The PDK used here is IHP SG13G2 with a modified .lib file: the timing, capacitance and power values were changed, while the .lef, .gds and wire RC files are unchanged. All results below are for the modified .lib, and differ from what the original PDK gives.

==> config.mk <==
export PLATFORM = ihp-sg13g2
export DESIGN_NAME = regfile_scoreboard
export DESIGN_NICKNAME = d
export VERILOG_FILES = /design/src/rtl/regfile_scoreboard.sv
export SDC_FILE = /design/constraint.sdc
export NUM_CORES = 2
export LEC_CHECK = 0
export ABC_AREA = 1
export ABC_CLOCK_PERIOD_IN_PS = 1590
export BUFFER_PORTS_ARGS = -buffer_cell sg13g2_buf_4
export CELL_PAD_IN_SITES_DETAIL_PLACEMENT = 1
export CELL_PAD_IN_SITES_GLOBAL_PLACEMENT = 1
export CORE_MARGIN = 22
export CORE_UTILIZATION = 28
export DETAILED_ROUTE_END_ITERATION = 8
export GPL_ROUTABILITY_DRIVEN = 1
export LIB_FILES = /design/modified/sg13g2_stdcell_typ_1p20V_25C.lib
export PLACE_DENSITY_LB_ADDON = 0.1
export SLEW_MARGIN = 20
export SYNTH_ARGS = -nofsm -noshare
export SYNTH_HDL_FRONTEND = slang
export SYNTH_SLANG_ARGS = --single-unit
==> constraint.sdc <==
create_clock -name clk -period 1.59 [get_ports clk]
set_input_delay 0 -clock clk [delete_from_list [all_inputs] [get_ports clk]]
set_output_delay 0 -clock clk [all_outputs]
set_load 0.01 [all_outputs]
==> src/rtl/regfile_scoreboard.sv <==
// Parametrised multi-read-port register file with a per-register pending-write scoreboard.
// Optional write-through forwarding is enabled by defining REGFILE_BYPASS_EN.
module regfile_scoreboard #(
    parameter int XLEN  = 32,
    parameter int NREG  = 32,
    parameter int NREAD = 2,
    localparam int AW   = $clog2(NREG)
) (
    input  logic                  clk,
    input  logic                  rst_n,
    input  logic [NREAD*AW-1:0]   rd_addr,
    output logic [NREAD*XLEN-1:0] rd_data,
    output logic [NREAD-1:0]      rd_busy,
    input  logic                  wr_en,
    input  logic [AW-1:0]         wr_addr,
    input  logic [XLEN-1:0]       wr_data,
    input  logic                  alloc_en,
    input  logic [AW-1:0]         alloc_addr,
    input  logic                  flush,
    output logic [NREG-1:0]       busy_vec
);

    logic [XLEN-1:0] regs [NREG];
    logic [NREG-1:0] busy;
    logic [NREG-1:0] busy_next;

    // Entry 0 is never written, so it stays at its reset value of zero.
    always_ff @(posedge clk or negedge rst_n) begin
        if (!rst_n) begin
            for (int r = 0; r < NREG; r++) begin
                regs[r] <= '0;
            end
        end else if (wr_en && (wr_addr != '0)) begin
            regs[wr_addr] <= wr_data;
        end
    end

    // Alloc is applied after the writeback clear so a same-cycle new producer keeps the bit set.
    always_comb begin
        busy_next = busy;
        if (flush) begin
            busy_next = '0;
        end else begin
            if (wr_en) begin
                busy_next[wr_addr] = 1'b0;
            end
            if (alloc_en) begin
                busy_next[alloc_addr] = 1'b1;
            end
        end
        busy_next[0] = 1'b0;
    end

    always_ff @(posedge clk or negedge rst_n) begin
        if (!rst_n) begin
            busy <= '0;
        end else begin
            busy <= busy_next;
        end
    end

    assign busy_vec = busy;

    always_comb begin
        logic [AW-1:0] a;
        a       = '0;
        rd_data = '0;
        rd_busy = '0;
        for (int i = 0; i < NREAD; i++) begin
            a = rd_addr[i*AW +: AW];
            if (a != '0) begin
                rd_data[i*XLEN +: XLEN] = regs[a];
                rd_busy[i]              = busy[a];
`ifdef REGFILE_BYPASS_EN
                // Forwarding is held off during reset so outputs read as zero.
                if (rst_n && wr_en && (wr_addr == a)) begin
                    rd_data[i*XLEN +: XLEN] = wr_data;
                    rd_busy[i]              = 1'b0;
                end
`endif
            end
        end
    end

endmodule
==> ihp-sg13g2_excerpts/config.mk <==
# Some lines of ihp-sg13g2/config.mk
# A value set with ?= is a default, which the design's own settings replace.
export DONT_USE_CELLS += \
sg13g2_lgcp_1 \
sg13g2_sighold \
sg13g2_slgcp_1 \
sg13g2_dfrbp_2
export IO_PLACER_V ?= Metal2
export IO_PLACER_H ?= Metal3
export CORE_MARGIN ?= 17.5
export PLACE_DENSITY ?= 0.65
export MIN_ROUTING_LAYER    ?= Metal2
export MAX_ROUTING_LAYER    ?= Metal5
==> ihp-sg13g2_excerpts/tech.lef <==
# Some lines of ihp-sg13g2/lef/sg13g2_tech.lef
LAYER Metal2
  TYPE ROUTING ;
  DIRECTION VERTICAL ;
  PITCH 0.48 ;
  WIDTH 0.20 ;
END Metal2
LAYER Metal3
  TYPE ROUTING ;
  DIRECTION HORIZONTAL ;
  PITCH 0.42 ;
  WIDTH 0.20 ;
END Metal3
LAYER Metal4
  TYPE ROUTING ;
  DIRECTION VERTICAL ;
  PITCH 0.48 ;
  WIDTH 0.20 ;
END Metal4
LAYER Metal5
  TYPE ROUTING ;
  DIRECTION HORIZONTAL ;
  PITCH 0.42 ;
  WIDTH 0.20 ;
END Metal5
# Some lines of ihp-sg13g2/lef/sg13g2_stdcell.lef
SITE CoreSite
  CLASS CORE ;
  SIZE 0.48 BY 3.78 ;
END CoreSite
==> ihp-sg13g2_excerpts/setRC.tcl <==
# Some lines of ihp-sg13g2/setRC.tcl
# kohm/um and pF/um, for estimates until the routed wires are extracted.
set_layer_rc -layer Metal2 -resistance 2.53519E-03 -capacitance 1.69121E-04
set_layer_rc -layer Metal3 -resistance 1.54329E-03 -capacitance 1.82832E-04
set_layer_rc -layer Metal4 -resistance 6.31424E-04 -capacitance 1.66454E-04
set_layer_rc -layer Metal5 -resistance 6.84051E-04 -capacitance 8.57431E-05
set_wire_rc -signal -resistance 2.07259E-03 -capacitance 1.73072E-04
set_wire_rc -clock -resistance 2.48603E-03 -capacitance 1.44812E-04
==> ihp-sg13g2_excerpts/modified/cells.lib <==
/* Modified .lib (not the original IHP SG13G2 values) */
/* Excerpt of the modified library that the flow read. Cells: for some kinds of gate, the type with
   the most total area after synthesis. Some cells of the worst setup path after layout are
   included. Some of that path's arcs have their delay table, with only the index points near the
   path's slews and loads. Further tables are examples, with their first few index points only.
   Other cells, attributes and tables are omitted. */
/* /design/modified/sg13g2_stdcell_typ_1p20V_25C.lib (modified) */
library (sg13g2_stdcell_typ_1p20V_25C) {
  delay_model : table_lookup;
  capacitive_load_unit (1,pf);
  leakage_power_unit : "1pW";
  time_unit : "1ns";
  voltage_unit : "1V";
  input_threshold_pct_fall : 50;
  input_threshold_pct_rise : 50;
  nom_voltage : 1.2;
  output_threshold_pct_fall : 50;
  output_threshold_pct_rise : 50;
  slew_lower_threshold_pct_fall : 20;
  slew_lower_threshold_pct_rise : 20;
  slew_upper_threshold_pct_fall : 80;
  slew_upper_threshold_pct_rise : 80;
  power_lut_template (POWER_7x7ds1) {
    variable_1 : input_transition_time;
    variable_2 : total_output_net_capacitance;
  }
  lu_table_template (TIMING_DELAY_7x7ds1) {
    variable_1 : input_net_transition;
    variable_2 : total_output_net_capacitance;
  }
  power_lut_template (passive_POWER_7x1ds1) {
    variable_1 : input_transition_time;
  }
  cell (sg13g2_a21oi_1) {
    area : 9.072;
    cell_leakage_power : 157.978;
    pin (Y) {
      direction : "output";
      function : "!((A1*A2)+B1)";
      timing () {
        related_pin : "A1";
        timing_sense : negative_unate;
        timing_type : combinational;
        cell_rise (TIMING_DELAY_7x7ds1) {
          index_1 ("0.0186, 0.0966, 0.174");
          index_2 ("0.001, 0.0234");
          values ( \
            "0.0806855, 0.307369", \
            "0.124954, 0.363199", \
            "0.149187, 0.410137" \
          );
        }
      }
    }
    pin (A1) {
      direction : "input";
      capacitance : 0.00250155;
    }
    pin (A2) {
      direction : "input";
      capacitance : 0.00253108;
    }
    pin (B1) {
      direction : "input";
      capacitance : 0.00238898;
    }
  }
  cell (sg13g2_and2_1) {
    area : 9.072;
    cell_leakage_power : 187.15;
    pin (X) {
      direction : "output";
      function : "(A*B)";
      timing () {
        related_pin : "A";
        timing_sense : positive_unate;
        timing_type : combinational;
        cell_rise (TIMING_DELAY_7x7ds1) {
          index_1 ("0.0186, 0.0966");
          index_2 ("0.001, 0.0234");
          values ( \
            "0.08022, 0.163449", \
            "0.11917, 0.203576" \
          );
        }
      }
    }
    pin (A) {
      direction : "input";
      capacitance : 0.00302565;
    }
    pin (B) {
      direction : "input";
      capacitance : 0.00301798;
    }
  }
  cell (sg13g2_buf_2) {
    area : 9.072;
    pin (X) {
      direction : "output";
      function : "A";
      timing () {
        related_pin : "A";
        timing_sense : positive_unate;
        timing_type : combinational;
        cell_rise (TIMING_DELAY_7x7ds1) {
          index_1 ("0.3294, 0.6408");
          index_2 ("0.001, 0.0468");
          values ( \
            "0.22766, 0.342278", \
            "0.299396, 0.428746" \
          );
        }
      }
    }
    pin (A) {
      direction : "input";
      capacitance : 0.00227876;
    }
  }
  cell (sg13g2_buf_8) {
    area : 23.5872;
    cell_leakage_power : 637.275;
    pin (X) {
      direction : "output";
      function : "A";
    }
    pin (A) {
      direction : "input";
      capacitance : 0.00745223;
    }
  }
  cell (sg13g2_dfrbpq_1) {
    area : 48.9888;
    cell_leakage_power : 469.675;
    pin (Q) {
      direction : "output";
      function : "IQ";
      timing () {
        related_pin : "CLK";
        timing_sense : non_unate;
        timing_type : rising_edge;
        cell_rise (TIMING_DELAY_7x7ds1) {
          index_1 ("0.0186, 0.0966, 0.174");
          index_2 ("0.001, 0.0234, 0.039");
          values ( \
            "0.192264, 0.272514, 0.325793", \
            "0.238476, 0.319433, 0.372855", \
            "0.270049, 0.350857, 0.404265" \
          );
        }
      }
    }
    pin (CLK) {
      direction : "input";
      capacitance : 0.00299125;
      internal_power () {
        rise_power (passive_POWER_7x1ds1) {
          index_1 ("0.0186, 0.0966, 0.174");
          values ( \
            "0.0122619, 0.0118332, 0.0118625" \
          );
        }
      }
    }
    pin (D) {
      direction : "input";
      capacitance : 0.00153319;
    }
    pin (RESET_B) {
      direction : "input";
      capacitance : 0.00549359;
    }
    ff (IQ,IQN) {
      clear : "RESET_B'";
      clocked_on : "CLK";
      next_state : "D";
    }
  }
  cell (sg13g2_inv_1) {
    area : 5.4432;
    cell_leakage_power : 81.2741;
    pin (Y) {
      direction : "output";
      function : "!(A)";
    }
    pin (A) {
      direction : "input";
      capacitance : 0.00329757;
    }
  }
  cell (sg13g2_inv_8) {
    area : 18.144;
    pin (Y) {
      direction : "output";
      function : "!(A)";
      timing () {
        related_pin : "A";
        timing_sense : negative_unate;
        timing_type : combinational;
        cell_fall (TIMING_DELAY_7x7ds1) {
          index_1 ("0.0966, 0.174, 0.3294");
          index_2 ("0.001, 0.1872, 0.312");
          values ( \
            "0.0351258, 0.133211, 0.176188", \
            "0.0437533, 0.17157, 0.222106", \
            "0.0544903, 0.228952, 0.294108" \
          );
        }
      }
    }
    pin (A) {
      direction : "input";
      capacitance : 0.0258183;
    }
  }
  cell (sg13g2_mux2_1) {
    area : 18.144;
    cell_leakage_power : 401.533;
    pin (X) {
      direction : "output";
      function : "(!S*A0)+(S*A1)";
      timing () {
        related_pin : "A0";
        timing_sense : positive_unate;
        timing_type : combinational;
        cell_rise (TIMING_DELAY_7x7ds1) {
          index_1 ("0.0186, 0.0966");
          index_2 ("0.001, 0.0234");
          values ( \
            "0.102647, 0.1944", \
            "0.148788, 0.240974" \
          );
        }
      }
    }
    pin (A0) {
      direction : "input";
      capacitance : 0.00325324;
    }
    pin (A1) {
      direction : "input";
      capacitance : 0.00337499;
    }
    pin (S) {
      direction : "input";
      capacitance : 0.00590886;
    }
  }
  cell (sg13g2_nand2_1) {
    area : 7.2576;
    cell_leakage_power : 104.807;
    pin (Y) {
      direction : "output";
      function : "!(A*B)";
      timing () {
        related_pin : "A";
        timing_sense : negative_unate;
        timing_type : combinational;
        cell_rise (TIMING_DELAY_7x7ds1) {
          index_1 ("0.0186, 0.0966, 0.174");
          index_2 ("0.001, 0.0234, 0.039");
          values ( \
            "0.0381662, 0.145925, 0.218561", \
            "0.0734254, 0.217582, 0.292809", \
            "0.0910212, 0.274357, 0.358569" \
          );
        }
      }
    }
    pin (A) {
      direction : "input";
      capacitance : 0.00328996;
    }
    pin (B) {
      direction : "input";
      capacitance : 0.00339506;
    }
  }
  cell (sg13g2_nor2_1) {
    area : 7.2576;
    cell_leakage_power : 106.142;
    pin (Y) {
      direction : "output";
      function : "!(A+B)";
      internal_power () {
        related_pin : "B";
        rise_power (POWER_7x7ds1) {
          index_1 ("0.0186, 0.0966, 0.174");
          index_2 ("0.001, 0.0234, 0.039");
          values ( \
            "0.00367142, 0.00435812, 0.00436224", \
            "0.00353431, 0.00394181, 0.00400019", \
            "0.00378758, 0.00390545, 0.00393674" \
          );
        }
      }
    }
    pin (A) {
      direction : "input";
      capacitance : 0.00343597;
    }
    pin (B) {
      direction : "input";
      capacitance : 0.00329854;
    }
  }
  cell (sg13g2_nor2_2) {
    area : 10.8864;
    pin (Y) {
      direction : "output";
      function : "!(A+B)";
      timing () {
        related_pin : "A";
        timing_sense : negative_unate;
        timing_type : combinational;
        cell_fall (TIMING_DELAY_7x7ds1) {
          index_1 ("0.0966, 0.174");
          index_2 ("0.001, 0.0234");
          values ( \
            "0.0660014, 0.124154", \
            "0.08517, 0.161714" \
          );
        }
      }
      timing () {
        related_pin : "B";
        timing_sense : negative_unate;
        timing_type : combinational;
        cell_rise (TIMING_DELAY_7x7ds1) {
          index_1 ("0.0186, 0.0966, 0.174");
          index_2 ("0.0234, 0.039");
          values ( \
            "0.134078, 0.195716", \
            "0.179877, 0.242899", \
            "0.218178, 0.286774" \
          );
        }
      }
    }
    pin (A) {
      direction : "input";
      capacitance : 0.00655775;
    }
    pin (B) {
      direction : "input";
      capacitance : 0.00633288;
    }
  }
  cell (sg13g2_o21ai_1) {
    area : 9.072;
    cell_leakage_power : 198.825;
    pin (Y) {
      direction : "output";
      function : "!((A1+A2)*B1)";
      timing () {
        related_pin : "A2";
        timing_sense : negative_unate;
        timing_type : combinational;
        cell_rise (TIMING_DELAY_7x7ds1) {
          index_1 ("0.0186, 0.0966");
          index_2 ("0.001, 0.0234, 0.039");
          values ( \
            "0.079538, 0.294255, 0.440281", \
            "0.11954, 0.342709, 0.489214" \
          );
        }
      }
      internal_power () {
        related_pin : "B1";
        rise_power (POWER_7x7ds1) {
          index_1 ("0.0186, 0.0966");
          index_2 ("0.001, 0.0234");
          values ( \
            "0.00207137, 0.00269951", \
            "0.00188378, 0.00241082" \
          );
        }
      }
    }
    pin (A1) {
      direction : "input";
      capacitance : 0.00323669;
    }
    pin (A2) {
      direction : "input";
      capacitance : 0.00320698;
    }
    pin (B1) {
      direction : "input";
      capacitance : 0.00308124;
    }
  }
  cell (sg13g2_or2_1) {
    area : 9.072;
    cell_leakage_power : 156.257;
    pin (X) {
      direction : "output";
      function : "(A+B)";
      timing () {
        related_pin : "A";
        timing_sense : positive_unate;
        timing_type : combinational;
        cell_rise (TIMING_DELAY_7x7ds1) {
          index_1 ("0.0186, 0.0966");
          index_2 ("0.001, 0.0234, 0.039");
          values ( \
            "0.0817317, 0.177394, 0.240372", \
            "0.135619, 0.232041, 0.295095" \
          );
        }
      }
    }
    pin (A) {
      direction : "input";
      capacitance : 0.00229594;
    }
    pin (B) {
      direction : "input";
      capacitance : 0.00213632;
    }
  }
  cell (sg13g2_tielo) {
    area : 7.2576;
    cell_leakage_power : 84.4581;
    pin (L_LO) {
      direction : "output";
      function : "0";
    }
  }
}
The following results are with the modified .lib, not the original.
---- Cells and area after synthesis, for the excerpt's cell types ----
instances and area
  library cell      number  total area (µm²)
  dfrbpq_1          1023    50115.5
  nor2_1            1642    11917.0
  o21ai_1           1237    11222.1
  a21oi_1           1023    9280.7
  buf_8             296     6981.8
  nand2_1           742     5385.1
  inv_1             597     3249.6
  buf_2             96      870.9
  nor2_2            40      435.5
  and2_1            16      145.2
  inv_8             3       54.4
  mux2_1            2       36.3
  or2_1             2       18.1
  tielo             1       7.3
  other types (16)  1256    13765.6
  total             7976    113485.0

---- Worst setup path after layout, arc by arc ----
Loads are pin plus wire capacitance. Wire resistance can move a delay away from a plain table lookup.
start of the path
  kind .................................... input to output
  input arrival ........................... 0.0000 ns
arcs
  library cell  timing arc  transitions  input wire delay (ns)  slew at the input (ns)  output load (pF)  cell delay (ns)
  buf_8         A->X        rise->rise   0.0001                 0.0002                  0.1260            0.1314
  inv_8         A->Y        rise->fall   0.0188                 0.1172                  0.0164            0.0462
  nor2_2        B->Y        fall->rise   0.0002                 0.0313                  0.0375            0.1973
  inv_8         A->Y        rise->fall   0.0004                 0.2271                  0.0874            0.1122
  buf_2         A->X        fall->fall   0.0032                 0.0885                  0.0099            0.1576
  buf_4         A->X        fall->fall   0.0001                 0.0445                  0.0846            0.1949
  buf_2         A->X        fall->fall   0.0012                 0.1193                  0.0315            0.2180
  o21ai_1       A1->Y       fall->rise   0.0003                 0.0923                  0.0083            0.1990
  nor2_2        A->Y        rise->fall   0.0001                 0.1601                  0.0122            0.1184
  nor2_2        A->Y        fall->rise   0.0002                 0.0748                  0.0079            0.1057
  nor2_2        B->Y        rise->fall   0.0000                 0.0887                  0.0038            0.0574
  nor2b_1       B_N->Y      fall->fall   0.0000                 0.0412                  0.0039            0.1021
  o21ai_1       A2->Y       fall->rise   0.0000                 0.0497                  0.0317            0.3905
  buf_2         A->X        rise->rise   0.0014                 0.4551                  0.0116            0.2843
  buf_8         A->X        rise->rise   0.0002                 0.0756                  0.0134            0.1317
at the end point
  data arrival time ....................... 2.4731 ns
  data required time ...................... 1.5900 ns
  setup slack ............................. -0.8831 ns

The following results are with the modified .lib, not the original.
==> run metrics <==
post-DP HPWL 369 mm; commonest non-fill, non-tap cell in the layout nor2_1; setup ws final -0.883 ns; Seq/Total Area, Yosys 44.2%; Final min period between 2 and 2.5 ns; fraction of layout cells with a size suffix above 1 25.3%; top cell type's share of synthesized area 44.2%; num ports 155; Netlist Area Pre-Place ~0.11 sq mm; Pwr Total a little over 0.09 W; Synth Net Count 8,033; synthesized area per cell 14.2 sq um; unrepaired setup endpoints after global routing yes; Tapcell Cnt 0; Iteration-0 DRC Markers 3,713; via count roughly 64,000; Final Slew Violations 0; drt pass-1 iters 5; skew final 0 ns; yosys warns 1; fin nets roughly 10,000; Routed Antenna Nets 0; Setup crit start rd_addr[0]; endpoints failing setup 101; final hold violation count 0; commonest non-fill, non-tap cells in the layout 1,322 x nor2_1, 1,237 x o21ai_1, 1,125 x buf_1, 894 x a21oi_1, 841 x dfrbpq_1; Leakage 23,600 nW; Worst Setup EP rd_data[22]; area leader, netlist dfrbpq_1; relative slew slack around 75%; crit path max fanout 7; CTS Buf Count 177; Critical Path RT 1.59 ns; max_cap viols 0; GPL Wtd Cong between 0.4 and 0.5; Synth cell types 30; row count 168; Vias/cell between 6 and 7; GRT Overall Usage 12.7%; pin count of the biggest net entering global routing 17; Reg clk slew, reported paths 0.04 ns; clock buffer depth 4; VDD IR max 22,000 uV; DRC violations left 0; Core ar. 0.404 sq mm; violated checks fanout limit, setup timing; vias in the first global route 65,700; Layout Cells excl Fill 9,822; initial antenna violation count 23; grt ovf 0; Starting Density 28.1%; die area 0.463 sq mm; Die Wd 681 microns; Metal4 Routed Length between 10 and 15 mm; CP Data Arrival Time 2.47 ns; final WL 471 mm; status finished with violations; global-route wire length before repair 635 mm; pwr/cell area approximately 680 mW/mm^2; Synth Register Bits 1,023; top flip-flop cell by instance count after synthesis dfrbpq_1; placed instance count around 9,500; post-route setup TNS -40.03 ns; Reg2Reg Depth 5; WL Metal2 237 mm; top sig layer Metal5; TritonCTS Sinks 1,023; WS Path Type in -> out; CTS tree done; Area Overhead vs Synth 20.9%; R2R Path End regs[875]; Max Clock Freq about 0.40 GHz; max-fanout violation count 1; routed wl Metal3 approximately 220 mm; WL per Instance 48.0 microns; Die Y 681 microns; R2R Setup Slk roughly 0.64 ns; final core utilization 34.0%; worst slew pin tran 0.625 ns; H-tree depth 5; CP endpoint kind primary output; Root Buffer buf_16; Startpoint Class input port; HP Class in -> async; PortBufs 153; top post-synthesis cells by area dfrbpq_1 44%, nor2_1 11%, o21ai_1 9.9%; worst skew pair latency 0.68 ns; r2r startpoint regs[875]; post-synthesis instance total between 7,000 and 8,000; part of the cycle the worst path needs 156%
## cell usage after synthesis (2+ instances only)
| cell | count |
|---|---|
| nor2_1 | 1642 |
| o21ai_1 | 1237 |
| a21oi_1 | 1023 |
| dfrbpq_1 | 1023 |
| nand2_1 | 742 |
| inv_1 | 597 |
| nor3_1 | 565 |
| buf_8 | 296 |
| nor2b_1 | 215 |
| buf_4 | 189 |
| buf_1 | 104 |
| buf_2 | 96 |
| a22oi_1 | 54 |
| nor2_2 | 40 |
| buf_16 | 35 |
| nand3_1 | 23 |
| nor4_1 | 18 |
| and2_1 | 16 |
| nor3_2 | 14 |
| inv_2 | 11 |
| inv_4 | 8 |
| nand2b_1 | 8 |
| nand2_2 | 5 |
| a21o_1 | 4 |
| inv_8 | 3 |
| and3_1 | 2 |
| mux2_1 | 2 |
| or2_1 | 2 |
## sequential cells by signal, indices dropped and copies added (netlist names)
name	cells
busy_vec	31
regs	992
## cell type report
cell class / instances / area (sq um)
antenna: 2 / 10.9
clock buffer: 177 / 8030
clock inverter: 1 / 5.44
fill: 29500 / 267000
inverter: 619 / 3570
multi-input combinational: 5613 / 51000
sequential: 1023 / 50400
tie: 1 / 7.26
timing repair buffer: 2386 / 24200
## critical path, cell delays in order
cell	delay (ns)
buf_8	0.13
inv_8	0.05
nor2_2	0.20
inv_8	0.11
buf_2	0.16
buf_4	0.19
buf_2	0.22
o21ai_1	0.20
nor2_2	0.12
nor2_2	0.11
nor2_2	0.06
nor2b_1	0.10
o21ai_1	0.39
buf_2	0.28
buf_8	0.13
## report_power, final
| group | internal (W) | switching, W |
|---|---|---|
| Sequential | 0.0466 | 0.00257 |
| Combinational | 0.00810 | 0.00855 |
| Clock | 0.0178 | 0.00917 |
| Total | 0.0725 | 0.0203 |
## per-stage QoR
stage	instance area (sq um)	setup WS (ns)	hold WS (ns)
4_1_cts	134000	-1.05	0.00538
3_5_place_dp	119000	-1.55	0.273
6_report	137000	-0.883	0.104
3_3_place_gp	119000	-1.55	0.268
5_1_grt	137000	-1.11	0.0206
2_1_floorplan	113000	0.273	0.119
## kinds of logic (layout without fill, tap and decap cells)
group                  after synthesis  in the layout  synth area share (%)
other                                1              3               0.00640
AOI/OAI and AO/OA                 2319           2319                  18.6
and+or+nand+nor                   3292           3292                  22.7
muxes                                2              2                0.0320
buffers and inverters             1339           3183                  14.5
DFF                               1023           1023                  44.2
## timing repair
item,in CTS,in global routing
hold buffers,49,0
setup endpoints to repair,176,274
pin swaps,333,310
setup buffers,86,36
resized for setup,1105,570
hold endpoints to repair,833,0
## worst min-delay path by stage
stage	endpoint	cells after the start
after detailed placement	busy_vec[7]	2
final	regs[747]	2
after global routing	regs[715]	2
after CTS	regs[958]	2
after floorplan	busy_vec[10]	0
after global placement	busy_vec[7]	2
## layer usage
metal   vias up  track usage [%]
Metal5        -                0
Metal4       28            0.317
Metal3     1353             21.7
Metal2    32000             29.6
Metal1    30600                -
(Power assumes the default switching activity.)
